--- src/rtl/fifo_uart_tx.sv ---
// -----------------------------------------------------------------------------
// fifo_uart_tx
//
// Pops words from a byte FIFO and serializes each one as an asynchronous UART
// frame: start bit (0), DATA_WIDTH data bits LSB first, an optional even parity
// bit, then STOP_BITS stop bits (1). The line idles high.
//
// FIFO handshake: in IDLE, a new word is requested only when enable=1 and
// fifo_empty=0 on the same rising edge. fifo_re is then high for exactly one
// cycle (the REQ state). The FIFO registers its output, so fifo_data is valid
// during the following cycle (FETCH) and is captured at the end of it.
// fifo_data is ignored in every other state, and fifo_empty outside IDLE.
//
// Ports:
//   clk        system clock, rising edge
//   rst        asynchronous active-high reset
//   enable     allows new frames to start (sampled only in IDLE)
//   fifo_empty FIFO empty flag
//   fifo_data  FIFO registered read data
//   fifo_re    FIFO read strobe (registered, one cycle per word)
//   tx         serial line (registered, idle high)
//   busy       high whenever the FSM is not in IDLE
//   state_dbg  current FSM state (IDLE=0, REQ=1, FETCH=2, START=3, DATA=4,
//              PARITY=5, STOP=6)
// -----------------------------------------------------------------------------
module fifo_uart_tx #(
    parameter int DATA_WIDTH   = 8,
    parameter int CLKS_PER_BIT = 16,
    parameter int PARITY_EN    = 0,
    parameter int STOP_BITS    = 1
) (
    input  logic                  clk,
    input  logic                  rst,
    input  logic                  enable,
    input  logic                  fifo_empty,
    input  logic [DATA_WIDTH-1:0] fifo_data,
    output logic                  fifo_re,
    output logic                  tx,
    output logic                  busy,
    output logic [2:0]            state_dbg
);

    localparam int BAUD_W = (CLKS_PER_BIT > 1) ? $clog2(CLKS_PER_BIT) : 1;
    localparam int BIT_W  = $clog2(DATA_WIDTH) + 1;

    localparam logic [BAUD_W-1:0] BAUD_LAST = BAUD_W'(CLKS_PER_BIT - 1);
    localparam logic [BIT_W-1:0]  DATA_LAST = BIT_W'(DATA_WIDTH - 1);
    localparam logic [BIT_W-1:0]  STOP_LAST = BIT_W'(STOP_BITS - 1);

    typedef enum logic [2:0] {
        S_IDLE   = 3'd0,
        S_REQ    = 3'd1,
        S_FETCH  = 3'd2,
        S_START  = 3'd3,
        S_DATA   = 3'd4,
        S_PARITY = 3'd5,
        S_STOP   = 3'd6
    } state_t;

    state_t                state_q,   state_d;
    logic [BAUD_W-1:0]     baud_q,    baud_d;
    logic [BIT_W-1:0]      bit_q,     bit_d;
    logic [DATA_WIDTH-1:0] shift_q,   shift_d;
    logic                  parity_q,  parity_d;
    logic                  fifo_re_q, fifo_re_d;
    logic                  tx_q,      tx_d;
    logic                  baud_done;
    logic                  timed;

    always_comb begin
        state_d   = state_q;
        bit_d     = bit_q;
        shift_d   = shift_q;
        parity_d  = parity_q;
        fifo_re_d = 1'b0;
        tx_d      = 1'b1;
        baud_done = (baud_q == BAUD_LAST);
        timed     = 1'b0;
        baud_d    = '0;

        case (state_q)
            S_IDLE: begin
                if (enable && !fifo_empty) begin
                    state_d   = S_REQ;
                    // Registered strobe: high during the REQ cycle only.
                    fifo_re_d = 1'b1;
                end
            end
            S_REQ: begin
                state_d = S_FETCH;
            end
            S_FETCH: begin
                shift_d  = fifo_data;
                parity_d = (PARITY_EN != 0) ? ^fifo_data : 1'b0;
                state_d  = S_START;
            end
            S_START: begin
                timed = 1'b1;
                tx_d  = 1'b0;
                if (baud_done) begin
                    state_d = S_DATA;
                    bit_d   = '0;
                end
            end
            S_DATA: begin
                timed = 1'b1;
                tx_d  = shift_q[0];
                if (baud_done) begin
                    shift_d = shift_q >> 1;
                    if (bit_q == DATA_LAST) begin
                        // bit_q is reused to count stop bits.
                        bit_d   = '0;
                        state_d = (PARITY_EN != 0) ? S_PARITY : S_STOP;
                    end else begin
                        bit_d = bit_q + BIT_W'(1);
                    end
                end
            end
            S_PARITY: begin
                timed = 1'b1;
                tx_d  = parity_q;
                if (baud_done) begin
                    state_d = S_STOP;
                end
            end
            S_STOP: begin
                timed = 1'b1;
                tx_d  = 1'b1;
                if (baud_done) begin
                    if (bit_q == STOP_LAST) begin
                        bit_d   = '0;
                        state_d = S_IDLE;
                    end else begin
                        bit_d = bit_q + BIT_W'(1);
                    end
                end
            end
            default: begin
                state_d = S_IDLE;
            end
        endcase

        // Baud counter restarts on every state change and on every bit wrap.
        if (timed && (state_d == state_q) && !baud_done) begin
            baud_d = baud_q + BAUD_W'(1);
        end
    end

    always_ff @(posedge clk or posedge rst) begin
        if (rst) begin
            state_q   <= S_IDLE;
            baud_q    <= '0;
            bit_q     <= '0;
            shift_q   <= '0;
            parity_q  <= 1'b0;
            fifo_re_q <= 1'b0;
            tx_q      <= 1'b1;
        end else begin
            state_q   <= state_d;
            baud_q    <= baud_d;
            bit_q     <= bit_d;
            shift_q   <= shift_d;
            parity_q  <= parity_d;
            fifo_re_q <= fifo_re_d;
            tx_q      <= tx_d;
        end
    end

    assign fifo_re   = fifo_re_q;
    assign tx        = tx_q;
    assign busy      = (state_q != S_IDLE);
    assign state_dbg = state_q;

endmodule

--- config.mk ---
export PLATFORM = asap7
export DESIGN_NAME = fifo_uart_tx
export DESIGN_NICKNAME = d
export VERILOG_FILES = /design/src/rtl/fifo_uart_tx.sv
export SDC_FILE = /design/constraint.sdc
export NUM_CORES = 1
export LEC_CHECK = 0
export ABC_AREA = 1
export ABC_CLOCK_PERIOD_IN_PS = 310
export BUFFER_PORTS_ARGS = -buffer_cell BUFx2_ASAP7_75t_R
export CAP_MARGIN = 10
export CORE_ASPECT_RATIO = 1.25
export CORE_MARGIN = 1
export CORE_UTILIZATION = 41
export CORNER = TC
export CTS_BUF_LIST = BUFx16f_ASAP7_75t_R
export DETAILED_ROUTE_END_ITERATION = 16
export SLEW_MARGIN = 20
export SYNTH_ARGS = -nofsm -noshare
export SYNTH_HDL_FRONTEND = slang
export SYNTH_SLANG_ARGS = --single-unit
--- constraint.sdc ---
# times in ps, capacitances in fF
create_clock -name clk -period 310 [get_ports clk]
set_input_delay 15.5 -clock clk [delete_from_list [all_inputs] [get_ports clk]]
set_output_delay 15.5 -clock clk [all_outputs]
set_load 2 [all_outputs]
==> out/metrics.csv, run 1 <==
stage,metric,value,unit
status,status,finished clean,
worst_setup_path,CP max FO,8,
sta,slack of the critical path,54.0,ps
synth,"flops & latches, synth",21,
floorplan,core area,52.9,um^2
route,initial DRC count,26,
route,M4 Wirelength,14,um
synth,mean post-synth cell area,0.136,um^2
clock_network,clk root buf,BUFx16f,
worst_setup_path,delay of the slowest critical-path stage,101,ps
worst_setup_path,WS Path Type,reg2reg,
cells_and_area,share of layout cells above drive strength 1,0.215,
worst_setup_path,CP required,340,ps
sta,Fmax,3910,MHz
route,Wirelength per Cell,1.40,um
clock_network,htree depth,1,
synth,asr flop ratio synth,1.00,
route,via count,1402,
pwr,total power draw,0.173,mW
synth,Yosys top cell by area,DFFASRHQNx1,
placement,DP Worst Slack,54.2,ps
synth,Syn Inst Count,163,
sta,setup TNS,0,ps
clock_network,cts bufs inserted,3,
cells_and_area,fillcell total,303,
floorplan,Cell Rows,30,
worst_hold_path,Worst Hold Path EP,fifo_re,
floorplan,die area,87.5,um^2
worst_setup_path,R2R Path Start,state_dbg[1],
synth,share of the synthesized area in the top cell type,0.360,
worst_setup_path,CP cell instances,"INVx5, NAND3x1, OAI21x1, NAND2x1, NAND2x1",
route,Routed Antenna Nets,0,
route,DRT Pass-1 Iters,2,
clock_network,Clock Path Buffers,2,
sta,Max Slew Vio Count,0,
worst_hold_path,startpoint of the worst hold path,enable,
clock_network,"Clk pin slew, worst setup/hold paths",11,ps
cells_and_area,fin nets,218,
route,uppermost layer routed,M5,
synth,Synth area leaders,"DFFASRHQNx1, OAI21x1, NAND2x1",
clock_network,CTS tree,done,
sta,RSZ-0062 raised after global routing,false,
run,Max-Cap Viols,0,
synth,"Distinct cells, synth",26,
route,"wirelength, routed",372,um
synth,Post-Syn Area,22.1,um^2
sta,relative slew slack,0.403,
floorplan,initial core utilization,0.418,
cells_and_area,area delta synth->final,20.4,%
cells_and_area,most frequent cells in the layout,"NAND2x1, OAI21x1, INVx1, DFFASRHQNx1, TIEHIx1",
grt,gr ovfl total,0,
cells_and_area,"commonest non-fill, non-tap cell in the layout",NAND2x1,
sta,Final Hold Viols,0,
worst_setup_path,arrival time of the worst setup path,286,ps
clock_network,clock latency on the worst-skew pair,37,ps
route,DRC Markers,0,
grt,number of global-route vias before repair,1421,
worst_setup_path,CP max stage cell,DFFASRHQNx1,
synth,sequential area share after synthesis,0.360,
pwr,power per cell area,6500,mW/mm^2
grt,GRT Util Overall,0.0587,
sta,fin crit share,0.826,
cells_and_area,diode count,0,
worst_setup_path,Critical Path Most Common Cell,NAND2x1,
sta,measured slew at the worst slew-check pin,191,ps
clock_network,PostCTS Resize Cnt,0,
floorplan,I/O pins,18,
grt,first-pass GRT wire length,646,um
route,DR vias/cell,5.29,
sta,Final min period,256,ps
floorplan,die width,8.57,um
floorplan,Die H,10.2,um
sta,clk_skew,2.22,ps
worst_setup_path,R2R setup slack,54,ps
route,Detail Route M3 WL,197,um
route,M2 Wirelength,142,um
pwr,Lkg Pwr,22.5,nW
synth,Ys Warns,1,
worst_setup_path,endpoint class of the critical path,register,
worst_setup_path,FF-to-FF path depth,5,
clock_network,Clock Sinks,21,
placement,I/O Buffers,17,
worst_setup_path,FF-to-FF End,shift_q[1],
synth,Most used DFF post-synth,DFFASRHQNx1,
worst_setup_path,CP startpoint kind,register,
worst_hold_path,hold path cells,3,
worst_hold_path,Hold/Removal Path Class,in2reg,
pwr,maximum vdd ir drop,0.00255,V
placement,Routability Congestion,0.513,
placement,Post-DP HPWL,282,um
grt,largest net degree at the start of global routing,22,
sta,Final setup viols,0,
==> synthesized netlist by cell type (2+ instances only) <==
master,instances
AND2x2,7
BUFx3,2
NOR2x1,18
NAND2x1,33
AOI211x1,2
NAND3x1,4
AOI21x1,4
NOR3x1,2
DFFASRHQNx1,21
OR3x1,3
BUFx12f,3
OAI21x1,29
INVx1,22
==> layer usage <==
layer | global-route usage | up-vias
M7 | 0 | -
M2 | 0.119 | 776
M1 | - | 569
M4 | 0.0142 | 15
M5 | 0.0272 | 0
M3 | 0.125 | 42
M6 | 0 | 0
==> worst max-delay path: cells and delay by family, from the launching register on <==
| family | cells | cell delay [ps] |
|---|---|---|
| DFF | 1 | 101 |
| AOI/OAI and AO/OA | 1 | 51 |
| and+or+nand+nor | 3 | 74 |
| buffers and inverters | 1 | 21 |
==> report_power, final <==
part | internal [mW] | switching (mW)
clock | 0.0679 | 0.0319
combinational | 0.00406 | 0.00729
sequential | 0.0610 | 0.00104
total | 0.133 | 0.0403
==> repair_timing <==
item / 4_1_cts / 5_1_grt
hold endpoints to repair: 1 / 0
setup buffers: 0 / 0
hold buffers: 1 / 0
==> through the flow <==
stage	instance area, um^2	hold slack [ps]	utilization	cells
after global routing	26.6	13.8	0.503	265
after floorplan	23.0	20.0	-	183
after global placement	25.5	39.5	0.482	260
after detailed placement	25.5	40.2	0.482	260
after CTS	26.6	10.4	0.503	265
final	26.6	11.4	0.503	265
==> worst max path at each step <==
stage / startpoint / end / slack [ps] / depth (start not counted)
after floorplan: state_dbg[0] / shift_q[0] / 85 / 6
after global placement: state_dbg[0] / state_dbg[0] / 55 / 5
after detailed placement: state_dbg[1] / shift_q[4] / 54 / 5
after CTS: state_dbg[1] / shift_q[4] / 53 / 5
after global routing: state_dbg[1] / shift_q[4] / 44 / 5
final: state_dbg[1] / shift_q[1] / 54 / 5
==> final cells by class <==
cell class / count / area (um^2) / share of cell area
multi-input cells: 110 / 11.7 / 0.441
clock buffers: 3 / 0.962 / 0.0361
inverters: 25 / 1.34 / 0.0504
flip-flops and latches: 21 / 7.96 / 0.299
repair buffers: 24 / 1.90 / 0.0712
tie cells: 21 / 0.919 / 0.0345
well taps: 60 / 1.75 / 0.0657
clock inverters: 1 / 0.0583 / 0.00219
==> flip-flops by register name, indices dropped and copies added (netlist names) <==
signal,flops
baud_q,4
fifo_re,1
shift_q,8
bit_q,4
tx,1
state_dbg,3
==> cells by family after synthesis <==
family	Yosys count	share of synthesized area
AOI/OAI and AO/OA	38	0.205
other	1	0.00198
DFF	21	0.360
and+or+nand+nor	70	0.311
xor gates and xnor gates	2	0.0145
buffers and inverters	31	0.107
Note: power is estimated with default switching activity, not from simulation.
==> inputs of run 2 (changes only) <==
--- a/config.mk
+++ b/config.mk
@@ -5,8 +5,8 @@
 export SDC_FILE = /design/constraint.sdc
 export NUM_CORES = 1
 export LEC_CHECK = 0
-export ABC_AREA = 1
-export ABC_CLOCK_PERIOD_IN_PS = 310
+export ABC_AREA = 0
+export ABC_CLOCK_PERIOD_IN_PS = 260
 export BUFFER_PORTS_ARGS = -buffer_cell BUFx2_ASAP7_75t_R
 export CAP_MARGIN = 10
 export CORE_ASPECT_RATIO = 1.25
==> constraint.sdc (replaced) <==
# times in ps, capacitances in fF
create_clock -name clk -period 260 [get_ports clk]
set_input_delay 13 -clock clk [delete_from_list [all_inputs] [get_ports clk]]
set_output_delay 13 -clock clk [all_outputs]
set_load 2 [all_outputs]
==> run 2 against run 1 <==
  * Clock power grew 17%
  * Highest routed layer unchanged
  * Clock-buffer cell count unchanged
  * Via count shrank 11%
==> out/metrics.csv, run 2 <==
stage,metric,value,unit,change
run,Max-Cap Viols,0,,unchanged
synth,Ys Warns,1,,unchanged
synth,Post-synth top cells,"DFFASRHQNx1, INVx1, NOR2x1",,"was NAND2x1, OAI21x1, INVx1"
cells_and_area,fin nets,182,,was 218
sta,clk_skew,1.76,ps,was 2.22 ps
synth,"Distinct cells, synth",30,,was 26
synth,Synth area leaders,"DFFASRHQNx1, AOI221x1, NOR2x1",,"was DFFASRHQNx1, OAI21x1, NAND2x1"
route,initial DRC count,32,,was 26
placement,Post-DP HPWL,256,um,was 282 um
cells_and_area,share of layout cells above drive strength 1,0.331,,was 0.215
clock_network,cts bufs inserted,3,,unchanged
grt,GRT Util Overall,0.0595,,was 0.0587
worst_hold_path,startpoint of the worst hold path,fifo_data[1],,was enable
pwr,clock power share,0.280,,was 0.576
sta,Final Hold Viols,0,,unchanged
sta,Final min period,252,ps,was 256 ps
synth,Most used DFF post-synth,DFFASRHQNx1,,unchanged
clock_network,Clock Path Buffers,2,,unchanged
worst_setup_path,FF-to-FF End,bit_q[3],,was shift_q[1]
pwr,power per cell area,18400,mW/mm^2,was 6500 mW/mm^2
sta,Max Slew Vio Count,0,,unchanged
floorplan,I/O pins,18,,unchanged
cells_and_area,Top Registers,"shift_q: 8 flops, baud_q: 4 flops, bit_q: 4 flops",,unchanged
cells_and_area,diode count,0,,unchanged
floorplan,die width,7.83,um,was 8.57 um
clock_network,htree depth,1,,unchanged
pwr,Int Power,0.289,mW,was 0.133 mW
route,Wirelength per Cell,1.46,um,was 1.40 um
sta,Final setup viols,0,,unchanged
worst_hold_path,Worst Hold Path EP,shift_q[1],,was fifo_re
clock_network,clock latency on the worst-skew pair,36,ps,was 37 ps
synth,most common cell in the synthesized netlist,DFFASRHQNx1,,was NAND2x1
grt,gr ovfl total,0,,unchanged
worst_setup_path,CP max stage cell,DFFASRHQNx1,,unchanged
worst_setup_path,delay of the slowest critical-path stage,74,ps,was 101 ps
pwr,Lkg Pwr,17.1,nW,was 22.5 nW
synth,Post-Syn Area,17.4,um^2,was 22.1 um^2
sta,relative slew slack,0.764,,was 0.403
cells_and_area,most frequent cells in the layout,"DFFASRHQNx1, TIEHIx1, BUFx2, INVx1, BUFx3",,"was NAND2x1, OAI21x1, INVx1, DFFASRHQNx1, TIEHIx1"
floorplan,core area,40.6,um^2,was 52.9 um^2
placement,Placed Cells incl. Taps,213,,was 260
cells_and_area,max FFs per register,8,,unchanged
clock_network,clk root buf,BUFx16f,,unchanged
floorplan,Die H,9.29,um,was 10.2 um
floorplan,Cell Rows,26,,was 30
worst_hold_path,hold path cells,3,,unchanged
sta,fin crit share,0.969,,was 0.826
pwr,P_sw,0.129,mW,was 0.0403 mW
route,DR vias/cell,5.67,,was 5.29
worst_setup_path,CP max FO,6,,was 8
synth,"flops & latches, synth",21,,unchanged
grt,number of global-route vias before repair,1283,,"was 1,421"
pwr,Sw Ratio,0.308,,was 0.233
worst_setup_path,CP Buf/Inv Count,0,,was 1
worst_setup_path,WS Path Type,reg2reg,,unchanged
sta,RSZ-0062 raised after global routing,false,,unchanged
synth,mean post-synth cell area,0.149,um^2,was 0.136 um^2
worst_setup_path,critical path startpoint,baud_q[0],,was state_dbg[1]
pwr,Comb pwr share,0.347,,was 0.066
clock_network,CTS tree,done,,unchanged
pwr,maximum vdd ir drop,0.00780,V,was 0.00255 V
route,via count,1253,,"was 1,402"
synth,asr flop ratio synth,1.00,,unchanged
worst_hold_path,Hold/Removal Path Class,in2reg,,unchanged
route,DRT Pass-1 Iters,2,,unchanged
cells_and_area,Biggest register,shift_q,,unchanged
sta,Fmax,3970,MHz,was 3910 MHz
worst_setup_path,FF-to-FF path depth,4,,was 5
clock_network,Clock Sinks,21,,unchanged
cells_and_area,Post-Layout Cell Count,221,,was 265
route,DRC Markers,0,,unchanged
worst_setup_path,CP required,276,ps,was 340 ps
route,"wirelength, routed",323,um,was 372 um
sta,setup TNS,0,ps,unchanged
clock_network,post-CTS setup buffer count,0,,unchanged
placement,Routability Congestion,0.521,,was 0.513
cells_and_area,area delta synth->final,30.6,%,was 20.4%
grt,largest net degree at the start of global routing,14,,was 22
floorplan,initial core utilization,0.429,,was 0.418
synth,Syn Inst Count,117,,was 163
worst_setup_path,arrival time of the worst setup path,268,ps,was 286 ps
clock_network,"Clk pin slew, worst setup/hold paths",10,ps,was 11 ps
worst_setup_path,CP startpoint kind,register,,unchanged
floorplan,die area,72.7,um^2,was 87.5 um^2
worst_setup_path,cell family with most CP delay,simple AND/OR/NAND/NOR gates,,was flip-flops
worst_setup_path,R2R Path Start,baud_q[0],,was state_dbg[1]
worst_setup_path,R2R setup slack,8,ps,was 54 ps
sta,measured slew at the worst slew-check pin,75.5,ps,was 191 ps
grt,first-pass GRT wire length,553,um,was 646 um
pwr,Reg power frac,0.373,,was 0.358
synth,Yosys top cell by area,DFFASRHQNx1,,unchanged
placement,I/O Buffers,17,,unchanged
route,Routed Antenna Nets,0,,unchanged
status,status,finished clean,,unchanged
worst_setup_path,endpoint class of the critical path,register,,unchanged
synth,sequential area share after synthesis,0.457,,was 0.360
worst_setup_path,CP cell instances,"OR4x1, OR2x2, OR5x1, OAI21x1",,"was INVx5, NAND3x1, OAI21x1, NAND2x1, NAND2x1"
synth,share of the synthesized area in the top cell type,0.457,,was 0.360
## run 2: cell types whose count changed in the layout (fill, tap and decap cells not counted), moves of 7 or more
cell	change
NAND2x1	-30
AO21x1	+8
AND3x1	+8
BUFx3	+7
OAI21x1	-26
INVx1	-7
NOR2x1	-7
## run 2: worst max-delay path by stage
stage	to	slack (ps)	cells after the start
floorplan	bit_q[3]	11	5
global placement	bit_q[3]	8	4
global route	bit_q[3]	1	4
finish	bit_q[3]	8	4
detailed placement	bit_q[3]	4	4
CTS	bit_q[3]	8	4
## run 2: cells by family (layout without fill, tap and decap cells)
group | after synthesis | after routing | share of synthesized area
and+or+nand+nor | 42 | 42 | 0.219
AOI/OAI and AO/OA | 29 | 29 | 0.214
DFF | 21 | 21 | 0.457
buffers and inverters | 21 | 53 | 0.0796
xor gates and xnor gates | 3 | 3 | 0.0276
other | 1 | 21 | 0.00251
## run 2: layout make-up
| type | count | area [um^2] |
|---|---|---|
| tie | 21 | 0.919 |
| inverter | 16 | 0.729 |
| sequential | 21 | 7.96 |
| fill | 220 | 17.8 |
| clock inverter | 1 | 0.0437 |
| tap | 52 | 1.52 |
| timing repair buffer | 33 | 2.58 |
| clock buffer | 3 | 0.962 |
| multi-input combinational | 74 | 8.02 |
## run 2: routing by layer
metal,wire [um],GRT usage
M4,20,0.0124
M6,0,0
M7,0,0
M2,114,0.125
M5,12,0.0248
M3,176,0.126
## run 2: repair_timing
action | CTS | global route
endpoints found under the setup margin | 0 | 0
hold buffers | 4 | 0
gates resized for setup | 0 | 0
endpoints found under the hold margin | 9 | 0
## run 2: through the flow
stage,hold WS [ps],utilization,worst slack (ps),area [um^2],power (mW)
4_1_cts,0.588,0.560,7.86,22.7,0.420
6_report,0.554,0.560,8.05,22.7,0.418
3_5_place_dp,32.4,0.528,3.75,21.4,0.302
5_1_grt,0.991,0.560,1.44,22.7,0.430
2_1_floorplan,14.6,-,11.4,18.3,0.269
3_3_place_gp,32.6,0.528,7.82,21.4,0.300
## run 2: worst min-delay path: stages
cell	delay, ps
BUFx2	15
NOR2x1	10
AOI221x1	10
## run 2: power groups by stage
| stage | clock, mW | combinational (mW) | sequential (mW) |
|---|---|---|---|
| final | 0.117 | 0.145 | 0.156 |
| after global routing | 0.120 | 0.152 | 0.158 |
| after CTS | 0.118 | 0.146 | 0.156 |
| after detailed placement | 0 | 0.144 | 0.158 |
| after global placement | 0 | 0.143 | 0.157 |
| after floorplan | 0 | 0.111 | 0.158 |
==> inputs of run 3 (changes only) <==
--- a/config.mk
+++ b/config.mk
@@ -15,6 +15,7 @@
 export CORNER = TC
 export CTS_BUF_LIST = BUFx16f_ASAP7_75t_R
 export DETAILED_ROUTE_END_ITERATION = 16
+export PLACE_DENSITY_LB_ADDON = 0.2
 export SLEW_MARGIN = 20
 export SYNTH_ARGS = -nofsm -noshare
 export SYNTH_HDL_FRONTEND = slang
==> run 3 against run 2 <==
  * Sequential power about the same
  * Highest routed layer unchanged
  * Largest power group unchanged
  * Critical path type unchanged
  * Die area unchanged
  * Design area decreased by 0.38%
  * Worst setup slack improved by 9.4 ps
  * Clock skew increased by 0.14 ps
  * Fmax increased by 3.9%
  * Worst hold slack about the same
  * Routed wire length decreased by 4.0%
  * Global-route usage decreased by 0.22 points
  * First-iteration DRC count increased by 3.1%
  * Sequential share of layout area increased by 0.14 points
==> out/metrics.csv, run 3 (synthesis gave the netlist of run 2 again) <==
stage,metric,value,unit,change
pwr,Lkg Pwr,16.8,nW,was 17.1 nW
cells_and_area,fin nets,181,,was 182
cells_and_area,Biggest register,shift_q,,unchanged
grt,first-pass GRT wire length,523,um,was 553 um
worst_setup_path,arrival time of the worst setup path,258,ps,was 268 ps
route,via count,1264,,"was 1,253"
sta,Final Hold Viols,0,,unchanged
worst_setup_path,WS Path Type,reg2reg,,unchanged
cells_and_area,Multi-input gate area,8.02,um^2,unchanged
route,"wirelength, routed",310,um,was 323 um
floorplan,I/O pins,18,,unchanged
placement,Routability Congestion,0.511,,was 0.521
worst_setup_path,CP max FO,9,,was 6
grt,gr ovfl total,0,,unchanged
sta,clk_skew,1.91,ps,was 1.76 ps
worst_setup_path,CP Buf/Inv Count,0,,unchanged
sta,fin crit share,0.933,,was 0.969
worst_hold_path,Hold/Removal Path Class,in2reg,,unchanged
cells_and_area,Post-Layout Cell Count,220,,was 221
grt,largest net degree at the start of global routing,13,,was 14
sta,measured slew at the worst slew-check pin,97.0,ps,was 75.5 ps
route,DRC Markers,0,,unchanged
clock_network,CTS tree,done,,unchanged
status,status,finished clean,,unchanged
worst_setup_path,CP startpoint kind,register,,unchanged
clock_network,post-CTS setup buffer count,0,,unchanged
clock_network,clock latency on the worst-skew pair,37,ps,was 36 ps
worst_setup_path,FF-to-FF End,bit_q[3],,unchanged
worst_setup_path,Setup crit end,bit_q[3],,unchanged
cells_and_area,Top Registers,"shift_q: 8 flops, baud_q: 4 flops, bit_q: 4 flops",,unchanged
cells_and_area,diode count,0,,unchanged
floorplan,Cell Rows,26,,unchanged
worst_setup_path,cell family with most CP delay,simple AND/OR/NAND/NOR gates,,unchanged
floorplan,die area,72.7,um^2,unchanged
sta,Max Slew Vio Count,0,,unchanged
placement,I/O Buffers,17,,unchanged
worst_setup_path,R2R setup slack,17,ps,was 8 ps
sta,setup TNS,0,ps,unchanged
pwr,maximum vdd ir drop,0.0105,V,was 0.00780 V
placement,Placed Cells incl. Taps,212,,was 213
route,initial DRC count,33,,was 32
route,DR vias/cell,5.75,,was 5.67
clock_network,Clock Path Buffers,2,,unchanged
clock_network,PostCTS Resize Cnt,0,,unchanged
worst_setup_path,CP cell instances,"OR4x1, OR2x2, OR5x1, OAI21x1",,unchanged
sta,relative slew slack,0.697,,was 0.764
worst_setup_path,critical path startpoint,baud_q[1],,was baud_q[0]
floorplan,Die H,9.29,um,unchanged
sta,slack of the critical path,17.4,ps,was 8.05 ps
cells_and_area,area delta synth->final,30.1,%,was 30.6%
cells_and_area,share of layout cells above drive strength 1,0.327,,was 0.331
sta,RSZ-0062 raised after global routing,false,,unchanged
route,DRT Pass-1 Iters,2,,unchanged
clock_network,cts hold-fix bufs,4,,unchanged
cells_and_area,max FFs per register,8,,unchanged
clock_network,"Clk pin slew, worst setup/hold paths",11,ps,was 10 ps
worst_setup_path,CP required,276,ps,about the same
pwr,power per cell area,18500,mW/mm^2,"was 18,400 mW/mm^2"
worst_setup_path,delay of the slowest critical-path stage,62,ps,was 74 ps
sta,Fmax,4120,MHz,was 3970 MHz
clock_network,htree depth,1,,unchanged
sta,Final min period,243,ps,was 252 ps
cells_and_area,most frequent cells in the layout,"DFFASRHQNx1, TIEHIx1, BUFx2, INVx1",,"was DFFASRHQNx1, TIEHIx1, BUFx2, INVx1, BUFx3"
worst_setup_path,endpoint class of the critical path,register,,unchanged
route,Routed Antenna Nets,0,,unchanged
worst_setup_path,R2R Path Start,baud_q[1],,was baud_q[0]
worst_setup_path,CP max stage cell,OR4x1,,was DFFASRHQNx1
clock_network,Clock Sinks,21,,unchanged
floorplan,die width,7.83,um,unchanged
cells_and_area,Seq. cell area,7.96,um^2,unchanged
run,Max-Cap Viols,0,,unchanged
clock_network,clk root buf,BUFx16f,,unchanged
worst_setup_path,FF-to-FF path depth,4,,unchanged
clock_network,cts bufs inserted,3,,unchanged
grt,GRT Util Overall,0.0573,,was 0.0595
grt,number of global-route vias before repair,1223,,"was 1,283"
worst_setup_path,Worst path depth,4,,unchanged
floorplan,core area,40.6,um^2,unchanged
cells_and_area,fillcell total,225,,was 220
sta,Final setup viols,0,,unchanged
placement,Post-DP HPWL,245,um,was 256 um
placement,DP Worst Slack,13.8,ps,was 3.75 ps
route,Wirelength per Cell,1.41,um,was 1.46 um
floorplan,initial core utilization,0.429,,unchanged
[run 3: cell type report]
| cell class | count | area share |
|---|---|---|
| Clock buffer | 3 | 0.0425 |
| Inverter | 16 | 0.0322 |
| Timing Repair Buffer | 32 | 0.110 |
| Sequential cell | 21 | 0.352 |
| Multi-Input combinational cell | 74 | 0.354 |
| Tap cell | 52 | 0.0670 |
| Clock inverter | 1 | 0.00193 |
| Tie cell | 21 | 0.0406 |
[run 3: layer usage]
metal / wire [um] / vias up / share of wire / global-route usage
M6: 0 / 0 / 0 / 0
M7: 0 / - / 0 / 0
M2: 112 / 711 / 0.36 / 0.118
M3: 159 / 53 / 0.51 / 0.116
M5: 11 / 0 / 0.035 / 0.0254
M1: - / 487 / - / -
M4: 26 / 13 / 0.084 / 0.0218
[run 3: report_power, final]
part / switching (mW) / total, mW / internal [mW] / leakage [nW]
registers: 0.0229 / 0.153 / 0.130 / 3.57
clock network: 0.0352 / 0.116 / 0.0806 / 1.56
logic: 0.0698 / 0.149 / 0.0794 / 11.7
total: 0.128 / 0.418 / 0.290 / 16.8
[run 3: how the worst min path moves through the flow]
stage | startpoint | slack [ps] | depth (start not counted) | to
6_report | fifo_data[3] | 0.6 | 3 | shift_q[3]
5_1_grt | fifo_data[1] | 2 | 3 | shift_q[1]
4_1_cts | fifo_data[1] | 0.03 | 3 | shift_q[1]
3_5_place_dp | enable | 34 | 2 | fifo_re
3_3_place_gp | enable | 33 | 2 | fifo_re
2_1_floorplan | enable | 15 | 1 | fifo_re
[run 3: per-stage QoR]
stage	instance area [um^2]	total power [mW]	hold WS, ps	util
after global placement	21.3	0.301	33.3	0.526
after floorplan	18.3	0.269	14.6	-
after global routing	22.6	0.431	1.93	0.558
after detailed placement	21.3	0.303	33.9	0.526
after CTS	22.6	0.420	0.0289	0.558
final	22.6	0.418	0.594	0.558
[run 3: worst reg2reg max path, stage delays in order (launching register included)]
cell         delay (ps)
DFFASRHQNx1          61
OR4x1                62
OR2x2                37
OR5x1                51
OAI21x1              10
